This design was run with modified .lib files in place of the original ASAP7 PDK's. Gate delays, capacitances and power were changed (see the excerpt below), so these are not the results of the original ASAP7. The PDK's .lef, .gds and wire RC files are unchanged.

### src/rtl/riscv_pkg.sv
// Shared RV core definitions: address width, fetch constants and the fetch queue entry.
package riscv_pkg;

   localparam int ALEN          = 32;
   localparam int IF_FIFO_DEPTH = 2;
   localparam int IF_FIFO_CNT_W = $clog2(IF_FIFO_DEPTH + 1);

   localparam logic [31:0] NOP_INSTR = 32'h0000_0013;

   typedef struct packed {
      logic [ALEN-1:0] pc;
      logic [31:0]     instr;
   } fetch_entry_t;

   function automatic logic [ALEN-1:0] word_align(input logic [ALEN-1:0] addr);
      return {addr[ALEN-1:2], 2'b00};
   endfunction

endpackage

### src/rtl/fetch_fifo.sv
// Small synchronous FIFO of {pc, instr} pairs between the ROM and decode, with a flush.
module fetch_fifo
   import riscv_pkg::*;
(
   input  logic                     clk,
   input  logic                     rst_n,
   input  logic                     flush,
   input  logic                     push,
   input  fetch_entry_t             wr_data,
   input  logic                     pop,
   output fetch_entry_t             rd_data,
   output logic                     full,
   output logic                     empty,
   output logic [IF_FIFO_CNT_W-1:0] count
);

   localparam int PTR_W = $clog2(IF_FIFO_DEPTH);

   fetch_entry_t     mem [IF_FIFO_DEPTH];
   logic [PTR_W-1:0] rd_ptr;
   logic [PTR_W-1:0] wr_ptr;
   logic             do_push;
   logic             do_pop;

   assign full    = (count == IF_FIFO_CNT_W'(IF_FIFO_DEPTH));
   assign empty   = (count == '0);
   assign do_push = push && (!full || pop);
   assign do_pop  = pop && !empty;
   assign rd_data = mem[rd_ptr];

   // NOTE: storage is deliberately not reset; the pointers and count define what is valid.
   always_ff @(posedge clk) begin
      if (do_push) begin
         mem[wr_ptr] <= wr_data;
      end
   end

   always_ff @(posedge clk) begin
      if (!rst_n || flush) begin
         rd_ptr <= '0;
         wr_ptr <= '0;
         count  <= '0;
      end else begin
         if (do_push) wr_ptr <= wr_ptr + PTR_W'(1);
         if (do_pop)  rd_ptr <= rd_ptr + PTR_W'(1);
         case ({do_push, do_pop})
            2'b10:   count <= count + IF_FIFO_CNT_W'(1);
            2'b01:   count <= count - IF_FIFO_CNT_W'(1);
            default: count <= count;
         endcase
      end
   end

endmodule

### src/rtl/instruction_fetch.sv
// Fetch front end: owns the PC, drives the 1-cycle-latency instruction ROM and
// queues returned words for decode; redirects from execute flush everything in flight.
module instruction_fetch
   import riscv_pkg::*;
#(
   parameter logic [ALEN-1:0] RESET_PC = '0
) (
   input  logic            clk,
   input  logic            rst_n,
   input  logic            redirect_valid,
   input  logic [ALEN-1:0] redirect_pc,
   output logic            imem_en,
   output logic [ALEN-1:0] imem_addr,
   input  logic [31:0]     imem_instr,
   output logic            if_valid,
   input  logic            if_ready,
   output logic [ALEN-1:0] if_pc,
   output logic [31:0]     if_instr
);

   logic [ALEN-1:0]          pc_q;
   logic                     pend_q;
   logic [ALEN-1:0]          pend_pc_q;

   logic [ALEN-1:0]          redirect_addr;
   logic                     pop;
   logic                     push;
   logic                     credit_ok;
   logic                     issue;
   fetch_entry_t             push_entry;
   fetch_entry_t             head;
   logic                     fifo_full;
   logic                     fifo_empty;
   logic [IF_FIFO_CNT_W-1:0] fifo_count;

   assign redirect_addr = word_align(redirect_pc);
   assign pop           = if_valid && if_ready;

   // A slot is free if the queue plus the in-flight response leaves room, counting this cycle's pop.
   assign credit_ok = (3'(fifo_count) + 3'(pend_q)) < (3'(IF_FIFO_DEPTH) + 3'(pop));
   assign issue     = rst_n && (redirect_valid || credit_ok);

   assign imem_en   = issue;
   assign imem_addr = redirect_valid ? redirect_addr : pc_q;

   // The response arriving during a redirect belongs to the abandoned stream.
   assign push       = pend_q && !redirect_valid;
   assign push_entry = '{pc: pend_pc_q, instr: imem_instr};

   fetch_fifo u_fifo (
      .clk     (clk),
      .rst_n   (rst_n),
      .flush   (redirect_valid),
      .push    (push),
      .wr_data (push_entry),
      .pop     (pop),
      .rd_data (head),
      .full    (fifo_full),
      .empty   (fifo_empty),
      .count   (fifo_count)
   );

   assign if_valid = !fifo_empty;
   assign if_pc    = fifo_empty ? '0 : head.pc;
   assign if_instr = fifo_empty ? NOP_INSTR : head.instr;

   // NOTE: state registers use non-blocking assignments so every update sees pre-edge values.
   always_ff @(posedge clk) begin
      if (!rst_n) begin
         pc_q      <= RESET_PC;
         pend_q    <= 1'b0;
         pend_pc_q <= '0;
      end else if (redirect_valid) begin
         pc_q      <= redirect_addr + ALEN'(4);
         pend_q    <= 1'b1;
         pend_pc_q <= redirect_addr;
      end else if (issue) begin
         pc_q      <= pc_q + ALEN'(4);
         pend_q    <= 1'b1;
         pend_pc_q <= pc_q;
      end else begin
         pend_q    <= 1'b0;
      end
   end

   overflow_a : assert property (@(posedge clk) disable iff (!rst_n)
      !(push && fifo_full && !pop));

endmodule

### config.mk
export PLATFORM = asap7
export DESIGN_NAME = instruction_fetch
export DESIGN_NICKNAME = d
export VERILOG_FILES = /design/src/rtl/riscv_pkg.sv /design/src/rtl/fetch_fifo.sv /design/src/rtl/instruction_fetch.sv
export SDC_FILE = /design/constraint.sdc
export NUM_CORES = 1
export LEC_CHECK = 0
export BC_NLDM_LIB_FILES = /design/modified/asap7sc7p5t_AO_RVT_FF_nldm_211120.lib /design/modified/asap7sc7p5t_INVBUF_RVT_FF_nldm_220122.lib /design/modified/asap7sc7p5t_OA_RVT_FF_nldm_211120.lib /design/modified/asap7sc7p5t_SIMPLE_RVT_FF_nldm_211120.lib /design/modified/asap7sc7p5t_SEQ_RVT_FF_nldm_220123.lib
export BUFFER_PORTS_ARGS = -buffer_cell BUFx2_ASAP7_75t_R
export CAP_MARGIN = 15
export CELL_PAD_IN_SITES_DETAIL_PLACEMENT = 2
export CELL_PAD_IN_SITES_GLOBAL_PLACEMENT = 2
export CORE_AREA = 0.5 0.5 19.2 19.4
export CORNER = BC
export CTS_CLUSTER_DIAMETER = 20
export CTS_CLUSTER_SIZE = 40
export DETAILED_ROUTE_END_ITERATION = 8
export DIE_AREA = 0 0 19.7 19.9
export PLACE_DENSITY_LB_ADDON = 0.1
export SLEW_MARGIN = 20
export SYNTH_ARGS = -nofsm -noshare
export SYNTH_HDL_FRONTEND = slang
export SYNTH_SLANG_ARGS = --single-unit
### constraint.sdc
# times in ps, capacitances in fF
create_clock -name clk -period 520 [get_ports clk]
set_input_delay 52 -clock clk [delete_from_list [all_inputs] [get_ports clk]]
set_output_delay 52 -clock clk [all_outputs]
set_load 5 [all_outputs]
### asap7_excerpts/config.mk
# Some lines of asap7/config.mk
# The design's config.mk overrides what is set with ?=.
export DONT_USE_CELLS          = *x1p*_ASAP7* *xp*_ASAP7*
export DONT_USE_CELLS          += SDF* ICG*
export PLACE_DENSITY ?= 0.60
export MIN_ROUTING_LAYER       ?= M2
export MIN_CLK_ROUTING_LAYER   ?= M4
export MAX_ROUTING_LAYER       ?= M7
### asap7_excerpts/tech.lef
# Some lines of asap7/lef/asap7_tech_1x_201209.lef
LAYER M2
  TYPE ROUTING ;
  DIRECTION HORIZONTAL ;
  WIDTH 0.018 ;
  PITCH 0.045 0.036 ;
END M2
LAYER M3
  TYPE ROUTING ;
  DIRECTION VERTICAL ;
  PITCH 0.036 ;
  WIDTH 0.018 ;
END M3
LAYER M4
  TYPE ROUTING ;
  DIRECTION HORIZONTAL ;
  PITCH 0.048 ;
  WIDTH 0.024 ;
END M4
LAYER M5
  TYPE ROUTING ;
  DIRECTION VERTICAL ;
  PITCH 0.048 ;
  WIDTH 0.024 ;
END M5
LAYER M6
  TYPE ROUTING ;
  DIRECTION HORIZONTAL ;
  PITCH 0.064 ;
  WIDTH 0.032 ;
END M6
LAYER M7
  TYPE ROUTING ;
  DIRECTION VERTICAL ;
  PITCH 0.064 ;
  WIDTH 0.032 ;
  TYPE ROUTING ;
  DIRECTION VERTICAL ;
END M7
# Some lines of asap7/lef/asap7sc7p5t_28_R_1x_220121a.lef
SITE asap7sc7p5t
  CLASS CORE ;
  SIZE 0.054 BY 0.270 ;
END asap7sc7p5t
### asap7_excerpts/setRC.tcl
# Some lines of asap7/setRC.tcl
# kohm/um and fF/um, for estimates until the routed wires are extracted.
set_layer_rc -layer M2 -resistance 4.62311E-02 -capacitance 1.84542E-01
set_layer_rc -layer M3 -resistance 3.63251E-02 -capacitance 1.53955E-01
set_layer_rc -layer M4 -resistance 2.03083E-02 -capacitance 1.89434E-01
set_layer_rc -layer M5 -resistance 1.93005E-02 -capacitance 1.71593E-01
set_layer_rc -layer M6 -resistance 1.18619E-02 -capacitance 1.76146E-01
set_layer_rc -layer M7 -resistance 1.25311E-02 -capacitance 1.47030E-01
set_wire_rc -signal -resistance 3.23151E-02 -capacitance 1.73323E-01
set_wire_rc -clock -resistance 5.13971E-02 -capacitance 1.44549E-01
### asap7_excerpts/modified/cells.lib
/* modified .lib (not the original values) */
/* Excerpt of the modified library that the flow read. It holds, for a selection of cell families,
   the type with the most total area after synthesis (run 1). Some cells of the worst setup path
   after synthesis (run 1) are included. Some of that path's arcs have their delay table, with only
   the index points near the path's slews and loads. Of an arc's conditions, only those that set its
   delay on the path are kept. Further tables are examples, with their first few index points only.
   All files have the units and conditions of the first. Everything else is left out. */
/* /design/modified/asap7sc7p5t_AO_RVT_FF_nldm_211120.lib (modified) */
library (asap7sc7p5t_AO_RVT_FF_nldm_211120) {
  delay_model : table_lookup;
  capacitive_load_unit (1,ff);
  leakage_power_unit : "1pW";
  time_unit : "1ps";
  voltage_unit : "1V";
  input_threshold_pct_fall : 50;
  input_threshold_pct_rise : 50;
  nom_voltage : 0.77;
  output_threshold_pct_fall : 50;
  output_threshold_pct_rise : 50;
  slew_lower_threshold_pct_fall : 10;
  slew_lower_threshold_pct_rise : 10;
  slew_upper_threshold_pct_fall : 90;
  slew_upper_threshold_pct_rise : 90;
  lu_table_template (delay_template_7x7_x1) {
    variable_1 : input_net_transition;
    variable_2 : total_output_net_capacitance;
  }
  cell (AO21x1_ASAP7_75t_R) {
    area : 0.08748;
    leakage_power () {
      value : 185.354;
    }
    pin (Y) {
      direction : output;
      function : "(A1 * A2) + (B)";
      timing () {
        related_pin : "A1";
        timing_sense : positive_unate;
        timing_type : combinational;
        cell_rise (delay_template_7x7_x1) {
          index_1 ("5, 10, 20");
          index_2 ("0.72, 1.44, 2.88");
          values ( \
            "12.0594, 14.2841, 18.2689", \
            "12.9181, 15.1464, 19.1259", \
            "14.3398, 16.6088, 20.6307" \
          );
        }
      }
    }
    pin (A1) {
      direction : input;
      capacitance : 0.830811;
      rise_capacitance : 0.830811;
      fall_capacitance : 0.81954;
    }
    pin (A2) {
      direction : input;
      capacitance : 0.849792;
      rise_capacitance : 0.849792;
      fall_capacitance : 0.849561;
    }
    pin (B) {
      direction : input;
      capacitance : 0.85018;
      rise_capacitance : 0.839936;
      fall_capacitance : 0.85018;
    }
  }
}
/* /design/modified/asap7sc7p5t_INVBUF_RVT_FF_nldm_220122.lib (modified) */
library (asap7sc7p5t_INVBUF_RVT_FF_nldm_211120) {
  lu_table_template (delay_template_7x7_x1) {
    variable_1 : input_net_transition;
    variable_2 : total_output_net_capacitance;
  }
  cell (BUFx12f_ASAP7_75t_R) {
    area : 0.26244;
    pin (Y) {
      direction : output;
      function : "A";
      timing () {
        related_pin : "A";
        timing_sense : positive_unate;
        timing_type : combinational;
        cell_fall (delay_template_7x7_x1) {
          index_1 ("5, 10");
          index_2 ("5.76, 11.52, 23.04, 46.08");
          values ( \
            "10.0466, 11.4791, 13.8691, 18.1448", \
            "11.3609, 12.7945, 15.2026, 19.4503" \
          );
        }
      }
    }
    pin (A) {
      direction : input;
      capacitance : 3.87661;
      rise_capacitance : 3.87661;
      fall_capacitance : 3.8694;
    }
  }
  cell (BUFx2_ASAP7_75t_R) {
    area : 0.0729;
    leakage_power () {
      value : 109.593;
    }
    pin (Y) {
      direction : output;
      function : "A";
    }
    pin (A) {
      direction : input;
      capacitance : 0.859793;
      rise_capacitance : 0.859793;
      fall_capacitance : 0.859292;
    }
  }
  cell (BUFx3_ASAP7_75t_R) {
    area : 0.08748;
    pin (Y) {
      direction : output;
      function : "A";
      timing () {
        related_pin : "A";
        timing_sense : positive_unate;
        timing_type : combinational;
        cell_fall (delay_template_7x7_x1) {
          index_1 ("5, 10, 20");
          index_2 ("2.88, 5.76, 11.52");
          values ( \
            "11.3043, 13.5317, 17.4658", \
            "12.6287, 14.8505, 18.7862", \
            "15.1547, 17.3807, 21.3269" \
          );
        }
      }
    }
    pin (A) {
      direction : input;
      capacitance : 1.03333;
      rise_capacitance : 1.03312;
      fall_capacitance : 1.03333;
    }
  }
  cell (INVx1_ASAP7_75t_R) {
    area : 0.04374;
    leakage_power () {
      value : 78.605;
    }
    pin (Y) {
      direction : output;
      function : "!A";
      timing () {
        related_pin : "A";
        timing_sense : negative_unate;
        timing_type : combinational;
        cell_fall (delay_template_7x7_x1) {
          index_1 ("5, 10, 20");
          index_2 ("1.44, 2.88, 5.76");
          values ( \
            "7.59076, 11.5779, 19.515", \
            "9.44468, 13.5299, 21.3898", \
            "12.0906, 17.0871, 25.2865" \
          );
        }
      }
    }
    pin (A) {
      direction : input;
      capacitance : 0.970877;
      rise_capacitance : 0.970823;
      fall_capacitance : 0.970877;
    }
  }
}
/* /design/modified/asap7sc7p5t_OA_RVT_FF_nldm_211120.lib (modified) */
library (asap7sc7p5t_OA_RVT_FF_nldm_211120) {
  lu_table_template (delay_template_7x7_x1) {
    variable_1 : input_net_transition;
    variable_2 : total_output_net_capacitance;
  }
  power_lut_template (power_template_7x7_x1) {
    variable_1 : input_transition_time;
    variable_2 : total_output_net_capacitance;
  }
  cell (OA211x2_ASAP7_75t_R) {
    area : 0.11664;
    leakage_power () {
      value : 158.213;
    }
    pin (Y) {
      direction : output;
      function : "(A1 * B * C) + (A2 * B * C)";
      internal_power () {
        related_pin : "C";
        when : "(!A1 * A2 * B)";
        rise_power (power_template_7x7_x1) {
          index_1 ("5, 10");
          index_2 ("1.44, 2.88, 5.76");
          values ( \
            "0.333782, 0.342508, 0.355938", \
            "0.330687, 0.339117, 0.352663" \
          );
        }
      }
    }
    pin (A1) {
      direction : input;
      capacitance : 0.627753;
      rise_capacitance : 0.622501;
      fall_capacitance : 0.627753;
    }
    pin (A2) {
      direction : input;
      capacitance : 0.661686;
      rise_capacitance : 0.661278;
      fall_capacitance : 0.661686;
    }
    pin (B) {
      direction : input;
      capacitance : 0.50694;
      rise_capacitance : 0.50694;
      fall_capacitance : 0.499138;
    }
    pin (C) {
      direction : input;
      capacitance : 0.518823;
      rise_capacitance : 0.518823;
      fall_capacitance : 0.509405;
    }
  }
  cell (OA21x2_ASAP7_75t_R) {
    area : 0.10206;
    pin (Y) {
      direction : output;
      function : "(A1 * B) + (A2 * B)";
      timing () {
        related_pin : "B";
        timing_sense : positive_unate;
        timing_type : combinational;
        when : "(A1 * !A2)";
        cell_rise (delay_template_7x7_x1) {
          index_1 ("5, 10, 20");
          index_2 ("2.88, 5.76");
          values ( \
            "21.0241, 25.9282", \
            "22.0506, 26.955", \
            "24.0546, 28.963" \
          );
        }
      }
    }
    pin (A1) {
      direction : input;
      capacitance : 0.717294;
      rise_capacitance : 0.707739;
      fall_capacitance : 0.717294;
    }
    pin (A2) {
      direction : input;
      capacitance : 0.752248;
      rise_capacitance : 0.752248;
      fall_capacitance : 0.752168;
    }
    pin (B) {
      direction : input;
      capacitance : 0.738132;
      rise_capacitance : 0.738132;
      fall_capacitance : 0.729932;
    }
  }
}
/* /design/modified/asap7sc7p5t_SIMPLE_RVT_FF_nldm_211120.lib (modified) */
library (asap7sc7p5t_SIMPLE_RVT_FF_nldm_250407) {
  lu_table_template (delay_template_7x7) {
    variable_1 : input_net_transition;
    variable_2 : total_output_net_capacitance;
  }
  power_lut_template (power_template_7x7) {
    variable_1 : input_transition_time;
    variable_2 : total_output_net_capacitance;
  }
  cell (AND3x1_ASAP7_75t_R) {
    area : 0.08748;
    cell_leakage_power : 147.02;
    leakage_power () {
      value : 147.02;
    }
    pin (Y) {
      direction : output;
      function : "(A * B * C)";
      timing () {
        related_pin : "A";
        timing_sense : positive_unate;
        timing_type : combinational;
        cell_rise (delay_template_7x7) {
          index_1 ("5, 10, 20");
          index_2 ("0.72, 1.44, 2.88");
          values ( \
            "12.0258, 13.9803, 17.3177", \
            "12.9845, 14.9281, 18.2604", \
            "14.8849, 16.8388, 20.1815" \
          );
        }
      }
    }
    pin (A) {
      direction : input;
      capacitance : 0.783986;
      rise_capacitance : 0.782906;
      fall_capacitance : 0.783986;
    }
    pin (B) {
      direction : input;
      capacitance : 0.734936;
      rise_capacitance : 0.734936;
      fall_capacitance : 0.721531;
    }
    pin (C) {
      direction : input;
      capacitance : 0.7745;
      rise_capacitance : 0.7745;
      fall_capacitance : 0.760174;
    }
  }
  cell (NAND2x1_ASAP7_75t_R) {
    area : 0.08748;
    cell_leakage_power : 108.074;
    leakage_power () {
      value : 108.074;
    }
    pin (Y) {
      direction : output;
      function : "(!A) + (!B)";
      timing () {
        related_pin : "A";
        timing_sense : negative_unate;
        timing_type : combinational;
        cell_rise (delay_template_7x7) {
          index_1 ("10, 20, 40, 80");
          index_2 ("0.72, 1.44");
          values ( \
            "8.83034, 10.7237", \
            "11.5566, 13.8094", \
            "15.5029, 18.3982", \
            "21.2695, 25.0672" \
          );
        }
      }
      internal_power () {
        related_pin : "B";
        rise_power (power_template_7x7) {
          index_1 ("5, 10");
          index_2 ("0.72, 1.44, 2.88");
          values ( \
            "0.429927, 0.470049, 0.50676", \
            "0.392119, 0.426929, 0.467418" \
          );
        }
      }
    }
    pin (A) {
      direction : input;
      capacitance : 1.19767;
      rise_capacitance : 1.19767;
      fall_capacitance : 1.16029;
    }
    pin (B) {
      direction : input;
      capacitance : 1.19941;
      rise_capacitance : 1.19762;
      fall_capacitance : 1.19941;
    }
  }
  cell (NOR2x1_ASAP7_75t_R) {
    area : 0.08748;
    cell_leakage_power : 124.316;
    leakage_power () {
      value : 124.316;
    }
    pin (Y) {
      direction : output;
      function : "(!A * !B)";
      timing () {
        related_pin : "A";
        timing_sense : negative_unate;
        timing_type : combinational;
        cell_rise (delay_template_7x7) {
          index_1 ("5, 10");
          index_2 ("0.72, 1.44");
          values ( \
            "6.0407, 7.72253", \
            "7.12574, 8.86125" \
          );
        }
      }
    }
    pin (A) {
      direction : input;
      capacitance : 1.14391;
      rise_capacitance : 1.10539;
      fall_capacitance : 1.14391;
    }
    pin (B) {
      direction : input;
      capacitance : 1.1594;
      rise_capacitance : 1.1594;
      fall_capacitance : 1.15734;
    }
  }
  cell (OR3x1_ASAP7_75t_R) {
    area : 0.08748;
    cell_leakage_power : 144.885;
    leakage_power () {
      value : 144.885;
    }
    pin (Y) {
      direction : output;
      function : "(A) + (B) + (C)";
      timing () {
        related_pin : "A";
        timing_sense : positive_unate;
        timing_type : combinational;
        cell_rise (delay_template_7x7) {
          index_1 ("5, 10, 20");
          index_2 ("0.72, 1.44");
          values ( \
            "8.58756, 10.3768", \
            "9.79729, 11.5888", \
            "11.4497, 13.267" \
          );
        }
      }
    }
    pin (A) {
      direction : input;
      capacitance : 0.889025;
      rise_capacitance : 0.889025;
      fall_capacitance : 0.887355;
    }
    pin (B) {
      direction : input;
      capacitance : 0.833934;
      rise_capacitance : 0.817986;
      fall_capacitance : 0.833934;
    }
    pin (C) {
      direction : input;
      capacitance : 0.878924;
      rise_capacitance : 0.861102;
      fall_capacitance : 0.878924;
    }
  }
  cell (TIELOx1_ASAP7_75t_R) {
    area : 0.04374;
    cell_leakage_power : 2.68881;
    leakage_power () {
      value : 2.68881;
    }
    pin (L) {
      direction : output;
      function : "0";
    }
  }
  cell (XNOR2x2_ASAP7_75t_R) {
    area : 0.16038;
    cell_leakage_power : 409.067;
    leakage_power () {
      value : 409.067;
    }
    pin (Y) {
      direction : output;
      function : "(A * B) + (!A * !B)";
      timing () {
        related_pin : "A";
        timing_sense : non_unate;
        timing_type : combinational;
        cell_rise (delay_template_7x7) {
          index_1 ("5, 10");
          index_2 ("1.44, 2.88");
          values ( \
            "20.1132, 22.3126", \
            "21.234, 23.4386" \
          );
        }
      }
    }
    pin (A) {
      direction : input;
      capacitance : 1.66665;
      rise_capacitance : 1.65678;
      fall_capacitance : 1.66665;
    }
    pin (B) {
      direction : input;
      capacitance : 1.56208;
      rise_capacitance : 1.56208;
      fall_capacitance : 1.41405;
    }
  }
}
/* /design/modified/asap7sc7p5t_SEQ_RVT_FF_nldm_220123.lib (modified) */
library (asap7sc7p5t_SEQ_RVT_FF_nldm_220123) {
  lu_table_template (delay_template_7x7) {
    variable_1 : input_net_transition;
    variable_2 : total_output_net_capacitance;
  }
  power_lut_template (passive_power_template_7x1) {
    variable_1 : input_transition_time;
  }
  cell (DFFHQNx1_ASAP7_75t_R) {
    area : 0.2916;
    leakage_power () {
      value : 259.201;
    }
    pin (QN) {
      direction : output;
      function : "IQN";
      timing () {
        related_pin : "CLK";
        timing_sense : non_unate;
        timing_type : rising_edge;
        cell_rise (delay_template_7x7) {
          index_1 ("5, 10");
          index_2 ("0.72, 1.44");
          values ( \
            "31.3921, 34.4902", \
            "32.8549, 35.9159" \
          );
        }
      }
    }
    pin (CLK) {
      direction : input;
      capacitance : 0.725594;
      rise_capacitance : 0.719254;
      fall_capacitance : 0.725594;
      internal_power () {
        when : "(!D * !QN)";
        fall_power (passive_power_template_7x1) {
          index_1 ("5, 10");
          values ( \
            "1.31389, 1.30328" \
          );
        }
      }
    }
    pin (D) {
      direction : input;
      capacitance : 0.863676;
      rise_capacitance : 0.863676;
      fall_capacitance : 0.860766;
    }
    ff (IQN,IQNN) {
      clocked_on : "CLK";
      next_state : "!D";
    }
  }
}
The following results are with the modified .lib, not the original.
Cells and area after synthesis (run 1), for the excerpt's cell types
{"lib_cell": "DFFHQNx1", "n": 190, "area_um2": 55.404}
{"lib_cell": "NAND2x1", "n": 145, "area_um2": 12.685}
{"lib_cell": "OA211x2", "n": 96, "area_um2": 11.197}
{"lib_cell": "AO21x1", "n": 106, "area_um2": 9.273}
{"lib_cell": "AND3x1", "n": 91, "area_um2": 7.961}
{"lib_cell": "NOR2x1", "n": 70, "area_um2": 6.124}
{"lib_cell": "BUFx2", "n": 79, "area_um2": 5.759}
{"lib_cell": "OA21x2", "n": 39, "area_um2": 3.980}
{"lib_cell": "INVx1", "n": 90, "area_um2": 3.937}
{"lib_cell": "BUFx3", "n": 11, "area_um2": 0.962}
{"lib_cell": "OR3x1", "n": 11, "area_um2": 0.962}
{"lib_cell": "XNOR2x2", "n": 5, "area_um2": 0.802}
{"lib_cell": "BUFx12f", "n": 1, "area_um2": 0.262}
{"lib_cell": "TIELOx1", "n": 1, "area_um2": 0.044}
{"lib_cell": "types not in the excerpt (31)", "n": 153, "area_um2": 17.963}
{"lib_cell": "total", "n": 1088, "area_um2": 137.314}

Worst setup path after synthesis (run 1), arc by arc
Ideal clock, no wire load.
{"block": "synth_launch", "kind": "input to output", "input_arrival_ps": 52.0}
{"lib_cell": "BUFx12f", "arc": "A->Y", "edges": "fall->fall", "in_slew_ps": 0.0, "fanout": 10, "load_fF": 15.03, "cell_delay_ps": 10.9, "t_out_ps": 62.9}
{"lib_cell": "BUFx6f", "arc": "A->Y", "edges": "fall->fall", "in_slew_ps": 9.1, "fanout": 10, "load_fF": 9.91, "cell_delay_ps": 13.7, "t_out_ps": 76.5}
{"lib_cell": "BUFx3", "arc": "A->Y", "edges": "fall->fall", "in_slew_ps": 9.7, "fanout": 10, "load_fF": 9.92, "cell_delay_ps": 17.6, "t_out_ps": 94.2}
{"lib_cell": "BUFx2", "arc": "A->Y", "edges": "fall->fall", "in_slew_ps": 15.9, "fanout": 10, "load_fF": 9.11, "cell_delay_ps": 22.1, "t_out_ps": 116.2}
{"lib_cell": "NAND2x1", "arc": "A->Y", "edges": "fall->rise", "in_slew_ps": 20.8, "fanout": 1, "load_fF": 0.74, "cell_delay_ps": 11.8, "t_out_ps": 128.0}
{"lib_cell": "OA21x2", "arc": "B->Y", "edges": "rise->rise", "in_slew_ps": 12.3, "fanout": 4, "load_fF": 4.29, "cell_delay_ps": 24.9, "t_out_ps": 152.9}
{"lib_cell": "INVx1", "arc": "A->Y", "edges": "rise->fall", "in_slew_ps": 19.2, "fanout": 1, "load_fF": 5.00, "cell_delay_ps": 22.8, "t_out_ps": 175.7}
{"block": "synth_capture", "arrival_time_ps": 175.7, "required_ps": 468.0, "path_slack_ps": 292.3}

The following results are with the modified .lib, not the original.
==> flow_summary.yaml, run 1 <==
outcome:
  outcome: "finished, final reports clean"
power:
  p_per_area_nw_per_um2: 16100
  ir_worst_vdd_mv: 5.07
  p_leak_nw: 173
placement:
  place_hpwl_um: 2060
  port_buffers: 159
  dp_slack_ps: 136
  place_congestion: 0.523
clocking:
  clkTransAtPathRegs_ps: 15
  cts_inserted_buffers: 17
  cts_tree: "built"
  postCtsHoldBufs: 0
  clock_latency_ps: 61
  cts_root_buffer: "BUFx4"
  postCtsSetupBuffers: 0
  clockBufferDepth: 2
  cts_resized: 0
  cts_sinks: 190
  h-tree-depth: 4
timing:
  min_period_ps: 358
  fin_ws_ps: 162
  slew_headroom_pct: 36.2
  skew_ps: 4.81
  rsz0062_at_grt: "no"
  period_share_pct: 68.8
  tightest_slew_ps: 204
  hold_viol: 0
  tns_ps: 0
  fmax_mhz: 2800
  drv_slew: 0
  finalSetupViolations: 0
yosys:
  seq_area_frac_synth_pct: 40.3
  synth_comb_area_leader: "simple AND/OR/NAND/NOR gates"
  synthAdderAreaFrac_pct: 0
  synth-main-ff-cell: "DFFHQNx1"
  synth_top_area_cell: "DFFHQNx1"
  synth_compound_area_share_pct: 23.7
  synth-seq-cells: 190
  synth.top_cell.area_share_pct: 40.3
  yosys.area_share.simple_pct: 25.7
  avgSynthCellArea_um2: 0.126
  synth_cell_types: 45
  synth_xor_area_share_pct: 1.32
  synth_warnings: 1
  synthArstFlopShare_pct: 0
  syn_area_um2: 137
  synth.area.top_cells: "DFFHQNx1 (40%), NAND2x1 (9.2%), OA211x2 (8.2%)"
  netlist_instances: 1088
route:
  drt_pre_antenna_iters: 4
  route.vias.total: 9710
  vias_per_cell: 7.24
  wl_per_cell_um: 2.25
  drtAntennaViolNets: 0
  drcViolationCount: 0
  initialDrtViolationCount: 202
  wirelength_um: 3020
floorplanning:
  core_area_um2: 347
  dieWidth_um: 19.7
  ios: 166
  die_h_um: 19.9
  initial_utilization_pct: 39.6
  rows: 69
  die_area_um2: 392
critical_path:
  cp_max_fo: 43
  endpoint_kind: "primary output"
  crit_required_ps: 468
  start_kind: "flip-flop"
  worstPathArrival_ps: 306
  critical-path-max-stage-delay_ps: 93
  worst-path-buf-inv: 2
  critPathSlowestCell: "NAND2x1"
  path_delay_family: "simple AND/OR/NAND/NOR gates"
  criticalPathCategory: "reg -> out"
  crit_chain: "NAND2x1, BUFx3, OA211x2, BUFx2"
final_layout:
  final_util_pct: 43.9
  final_nets: 1258
  areaGrowthSynthToFinish_pct: 10.9
  diodes: 0
  num-fill-cells: 2234
  final_common_cell: "DFFHQNx1"
  layout-drive-gt1-share_pct: 33.7
  final_cell_mix: "DFFHQNx1 (189), BUFx2 (170), NAND2x1 (145)"
global_routing:
  grtUsageTotal_pct: 9.49
  grt_max_degree: 67
  overflow: 0
  grt_pass1_vias: 9435
  grt_pass1_wl_um: 4740
min_path:
  hold_class: "in -> reg"
run:
  cap_violations: 0
-- power by group --
group	switching [mW]	internal [mW]	total (mW)
clock network	0.282	0.431	0.713
logic	0.184	0.241	0.425
registers	0.0694	1.25	1.32
total	0.536	1.92	2.45
-- path summary, 6_finish.rpt --
kind / startpoint / end / slack, ps / cells after the start
worst min register to register: u_fifo.mem[0][47] / u_fifo.mem[0][47] / 38 / 1
worst min-delay path: imem_instr[19] / u_fifo.mem[0][19] / 3 / 2
worst max-delay path: u_fifo.count[0] / if_instr[29] / 162 / 4
worst max register to register: u_fifo.count[1] / u_fifo.mem[1][34] / 217 / 5
-- cell type report --
| class | instances | area (µm²) | area share, % |
|---|---|---|---|
| Tap cell | 138 | 4.02 | 2.64 |
| Sequential cell | 190 | 55.4 | 36.4 |
| Clock inverter | 8 | 0.714 | 0.469 |
| Inverter | 92 | 4.13 | 2.71 |
| Tie cell | 4 | 0.175 | 0.115 |
| Timing Repair Buffer | 180 | 14.1 | 9.26 |
| Clock buffer | 24 | 4.14 | 2.72 |
| Multi-Input combinational cell | 705 | 69.5 | 45.7 |
-- cell usage after synthesis (5+ instances only) --
library cell and n:
XNOR2x2 5, OA21x2 39, BUFx2 79, AOI21x1 39, AND5x1 5, NOR2x1 70
OR3x1 11, INVx1 90, NAND2x1 145, OAI21x1 6, AND3x1 91, BUFx3 11
AND4x1 15, DFFHQNx1 190, OR2x2 5, AO21x1 106, AND2x2 28, OA211x2 96
-- registers in the layout, indices dropped and copies added (netlist names), named ones only --
| register | flops |
|---|---|
| pend_q | 1 |
| u_fifo.wr_ptr | 1 |
| u_fifo.count | 2 |
| pc_q | 30 |
| u_fifo.rd_ptr | 1 |
| u_fifo.mem | 124 |
| pend_pc_q | 30 |
-- per-layer routing --
| metal | up-vias | wire length [µm] | track usage (%) |
|---|---|---|---|
| M1 | 3875 | - | - |
| M2 | 5396 | 1410 | 23.6 |
| M3 | 336 | 1360 | 17.8 |
| M4 | 103 | 149 | 2.39 |
| M5 | 0 | 98 | 2.62 |
| M6 | 0 | 0 | 0 |
| M7 | - | 0 | 0 |
-- stage by stage --
step	hold slack (ps)	std cells	power, mW	cell area, µm²
final	2.56	1341	2.45	152
after global routing	0.0474	1341	2.50	152
after floorplan	36.6	1091	1.71	137
after global placement	37.4	1301	1.76	146
after detailed placement	37.7	1302	1.77	147
after CTS	0.179	1334	2.46	151
-- cell families after synthesis --
kind of cell | after synthesis
AOI/OAI and AO/OA | 305
xor gates and xnor gates | 11
buffers and inverters | 192
DFF | 190
other | 1
and+or+nand+nor | 389
No activity file was read; power rests on OpenSTA's default activity.
==> inputs of run 2 (changes only) <==
Settings changed: CORE_AREA 0.5 0.5 19.2 19.4 to 0.5 0.5 20.7 20.9, DIE_AREA 0 0 19.7 19.9 to 0 0 21.2 21.4.
Clock period 520 ps to 310 ps, I/O delays scaled along.
The following results are with the modified .lib, not the original.
==> run 2 against run 1 <==
  * Clock skew is 0.43 ps higher
  * First-iteration DRC count grew 5.0%
  * Critical path type unchanged
  * Global-route usage shrank 0.63 points
  * Hold slack better by 0.87 ps
  * Highest routed layer unchanged
  * Cell count grew 8.7%
  * Critical endpoint is now if_pc[5]
  * Wire length grew 8.7%
  * Largest cell class unchanged
  * Worst setup slack got worse by 150 ps
  * Clock-buffer cell count decreased by 3
  * Via count up 4.7%
  * Core utilization is 4.5 points lower
==> flow_summary.yaml, run 2 (same netlist as run 1, synthesis figures left out) <==
floorplanning:
  core_area_um2: 408
  dieWidth_um: 21.2
  initial_utilization_pct: 33.7
  ios: 166
  die_h_um: 21.4
  rows: 75
  die_area_um2: 454
outcome:
  outcome: "finished, final reports clean"
final_layout:
  areaGrowthSynthToFinish_pct: 17.0
  diodes: 0
  num-fill-cells: 2527
  regMostFlops: "u_fifo.mem"
  final_cell_mix: "BUFx2 (256), DFFHQNx1 (189), NAND2x1 (145)"
  layout-drive-gt1-share_pct: 39.0
  final_nets: 1362
  top_regs: "u_fifo.mem (124), pc_q (30), pend_pc_q (30)"
  largest_register_ffs: 124
  final_common_cell: "BUFx2"
timing:
  drv_slew: 0
  period_share_pct: 95.0
  skew_ps: 5.24
  rsz0062_at_grt: "no"
  hold_viol: 0
  min_period_ps: 295
  slew_headroom_pct: 48.8
  hold-worst-slack_ps: 3.44
  tightest_slew_ps: 164
  finalSetupViolations: 0
  tns_ps: 0
  fmax_mhz: 3390
clocking:
  cts_tree: "built"
  h-tree-depth: 4
  postCtsSetupBuffers: 0
  clock_latency_ps: 63
  clockBufferDepth: 2
  cts_root_buffer: "BUFx4"
  cts_sinks: 190
  clkTransAtPathRegs_ps: 13
  cts_resized: 0
  cts_inserted_buffers: 17
critical_path:
  endpoint_kind: "primary output"
  cp_max_fo: 80
  start_kind: "flip-flop"
  worstPathArrival_ps: 264
  criticalPathCategory: "reg -> out"
  crit_required_ps: 279
power:
  p_per_area_nw_per_um2: 26500
  p_leak_nw: 180
  ir_worst_vdd_mv: 8.70
global_routing:
  overflow: 0
  grt_pass1_wl_um: 5130
  grt_max_degree: 81
  grt_pass1_vias: 9868
  grtUsageTotal_pct: 8.86
route:
  initialDrtViolationCount: 212
  drtAntennaViolNets: 0
  vias_per_cell: 6.98
  drcViolationCount: 0
  wl_per_cell_um: 2.25
  wirelength_um: 3280
  drt_pre_antenna_iters: 4
  route.vias.total: 10163
placement:
  place_congestion: 0.523
  place_hpwl_um: 2230
  port_buffers: 159
run:
  cap_violations: 0
min_path:
  hold_class: "in -> reg"
[run 2: timing repair]
item / CTS / global route
setup endpoints to repair: 0 / 0
endpoints found under the hold margin: 67 / 7
hold buffers: 90 / 7
[run 2: final cells by class]
cell class / instances / area (µm²) / share of cell area, %
well taps: 150 / 4.37 / 2.72
clock buffers: 21 / 4.18 / 2.61
tie cells: 4 / 0.175 / 0.109
inverters: 92 / 4.13 / 2.57
clock inverters: 11 / 0.977 / 0.608
repair buffers: 284 / 21.8 / 13.6
flip-flops and latches: 190 / 55.4 / 34.5
multi-input cells: 705 / 69.5 / 43.3
[run 2: worst paths after layout]
kind	to	slack [ps]	depth (start not counted)	startpoint
worst max-delay path	if_pc[5]	15	3	flip-flop
worst min-delay path	u_fifo.mem[0][2]	3	4	imem_instr[2]
worst max register to register	u_fifo.mem[0][16]	55	9	u_fifo.count[1]
worst min register to register	u_fifo.mem[0][42]	37	1	u_fifo.mem[0][42]
[run 2: metrics by stage]
| step | setup WS, ps | util, % | area, µm² | power [mW] | cells |
|---|---|---|---|---|---|
| 6_report | 15.4 | 39.4 | 161 | 4.25 | 1457 |
| 5_1_grt | 3.32 | 39.4 | 161 | 4.33 | 1457 |
| 4_1_cts | 14.4 | 39.3 | 160 | 4.27 | 1450 |
| 3_5_place_dp | 36.0 | 36.4 | 148 | 2.97 | 1328 |
| 3_3_place_gp | 37.6 | 36.4 | 148 | 2.97 | 1328 |
| 2_1_floorplan | 103 | - | 137 | 2.86 | 1091 |
[run 2: critical path: stages (launching register included)]
cell,delay [ps]
DFFHQNx3,53
BUFx24,21
OA211x2,59
BUFx2,18
[run 2: routing by layer]
metal  GRT usage (%)  up-vias  wire length, µm
M3              16.7      337             1480
M6                 0        0                0
M4              2.09      104              150
M2              22.3     5639             1580
M5              2.14        0               74
M7                 0        -                0
M1                 -     4083                -
[run 2: power breakdown]
part,internal (mW),switching [mW],total (mW)
logic,0.462,0.325,0.787
registers,2.09,0.116,2.21
clock network,0.762,0.494,1.26
==> inputs of run 3 (changes only) <==
Settings changed: MAX_ROUTING_LAYER set to M5.
The following results are with the modified .lib, not the original.
==> run 3 against run 2 <==
  * First-iteration DRC count grew 6.1%
  * Wire length grew 0.70%
  * Clock-buffer cell count is the same
  * The flow now finishes with violations (negative setup slack)
  * Non-clock buffer count is the same
  * Worst setup slack lost 45 ps
  * Global-route usage grew 2.8 points
  * Combinational power grew 2%
  * Via count shrank 0.21%
==> flow_summary.yaml, run 3 (same netlist as run 1, synthesis figures left out) <==
clocking:
  clockBufferDepth: 2
  cts_sinks: 190
  cts_tree: "built"
  clock_latency_ps: 63
  clkTransAtPathRegs_ps: 13
  cts_resized: 0
  postCtsSetupBuffers: 0
  cts_root_buffer: "BUFx4"
  cts_inserted_buffers: 17
  h-tree-depth: 4
timing:
  period_share_pct: 110
  min_period_ps: 340
  finalSetupViolations: 24
  fmax_mhz: 2940
  tightest_slew_ps: 261
  fin_ws_ps: -29.7
  slew_headroom_pct: 18.5
  drv_slew: 0
  rsz0062_at_grt: "no"
  skew_ps: 5.62
  hold_viol: 0
floorplanning:
  rows: 75
  ios: 166
  initial_utilization_pct: 33.7
  die_h_um: 21.4
  die_area_um2: 454
  dieWidth_um: 21.2
  core_area_um2: 408
critical_path:
  reg2reg_from: "u_fifo.count[1]"
  criticalPathCategory: "reg -> out"
  endpoint_kind: "primary output"
  path_delay_family: "compound AO/OA/AOI/OAI gates"
  rr_worst_depth: 9
  crit_required_ps: 279
  critPathSlowestCell: "OA211x2"
  cp_max_fo: 80
  worst-path-buf-inv: 2
  reg2reg_to: "u_fifo.mem[0][17]"
  critical-path-max-stage-delay_ps: 71
  crit_cells: 3
  start_kind: "flip-flop"
  crit_chain: "BUFx24, OA211x2, BUFx2"
  worstPathArrival_ps: 309
  reg2reg_slack_ps: 53
  worstSetupEndpoint: "if_instr[13]"
final_layout:
  areaGrowthSynthToFinish_pct: 17.0
  final_common_cell: "BUFx2"
  design_area_um2: 161
  diodes: 0
  regMostFlops: "u_fifo.mem"
  largest_register_ffs: 124
  multiInputGateArea_um2: 69.5
  final_nets: 1362
  layout-drive-gt1-share_pct: 39.0
  regArea_um2: 55.4
  final_cell_mix: "BUFx2 (259), DFFHQNx1 (189), NAND2x1 (145)"
  top_regs: "u_fifo.mem (124), pc_q (30), pend_pc_q (30)"
  num-fill-cells: 2563
global_routing:
  overflow: 0
  grt_max_degree: 81
  grt_pass1_vias: 9962
  grt_pass1_wl_um: 5220
  grtUsageTotal_pct: 11.7
placement:
  port_buffers: 159
  place_hpwl_um: 2230
  placed_area_um2: 148
  dp_slack_ps: 34.0
  place_congestion: 0.543
min_path:
  hold_class: "in -> reg"
outcome:
  violations: "negative setup slack"
  outcome: "finished, violations left"
power:
  ir_worst_vdd_mv: 6.67
  p_per_area_nw_per_um2: 26400
  p_leak_nw: 180
route:
  drcViolationCount: 0
  vias_per_cell: 6.96
  wl_per_cell_um: 2.27
  wirelength_um: 3300
  initialDrtViolationCount: 225
  drt_pre_antenna_iters: 4
  drtAntennaViolNets: 0
  route.vias.total: 10142
run:
  cap_violations: 0
## run 3: worst min-delay path by stage
stage / from / end / slack, ps / cells past startpoint
2_1_floorplan: imem_instr[0] / u_fifo.mem[1][0] / 36 / 1
4_1_cts: imem_instr[8] / u_fifo.mem[0][8] / 0.07 / 4
3_5_place_dp: u_fifo.mem[0][45] / u_fifo.mem[0][45] / 38 / 1
6_report: imem_instr[8] / u_fifo.mem[0][8] / 4 / 4
3_3_place_gp: u_fifo.mem[0][55] / u_fifo.mem[0][55] / 37 / 1
5_1_grt: imem_instr[8] / u_fifo.mem[0][8] / 0.4 / 4
## run 3: timing repair
item / 4_1_cts / 5_1_grt
hold buffers: 99 / 0
hold endpoints to repair: 67 / 0
endpoints found under the setup margin: 0 / 0
## run 3: final cells by class
cell class                 instances  area share, %
clock buffer                      21           2.54
multi-input combinational        705           43.3
timing repair buffer             284           13.6
tie                                4          0.109
inverter                          92           2.57
tap                              150           2.72
sequential                       190           34.5
clock inverter                    11          0.617
## run 3: power by group
| part | switching [mW] | internal (mW) | total [mW] |
|---|---|---|---|
| sequential | 0.116 | 2.09 | 2.21 |
| clock | 0.495 | 0.742 | 1.24 |
| combinational | 0.329 | 0.471 | 0.800 |
## run 3: layer usage
layer,up-vias,routed length (µm),track usage (%)
M5,0,74,2.22
M2,5662,1600,23.0
M4,101,122,1.85
M3,296,1510,16.9
M6,0,0,-
M1,4083,-,-
M7,-,0,-
## run 3: worst register-to-register path: stages, from the launching register on
cell,delay (ps)
DFFHQNx1,49
INVx1,15
NAND2x1,13
OA211x2,30
BUFx3,25
AND2x2,38
BUFx3,38
NOR2x1,13
AO21x1,18
BUFx2,12
## run 3: per-stage QoR
step           power (mW)  TNS, ps  std cells  utilization [%]  hold WS [ps]
3_3_place_gp         2.97        0       1326             36.4          37.4
4_1_cts              4.27        0       1457             39.4        0.0707
5_1_grt              4.33        0       1457             39.4         0.450
2_1_floorplan        2.86        0       1091                -          35.6
3_5_place_dp         2.97        0       1326             36.4          37.7
6_report             4.24     -486       1457             39.4          3.97
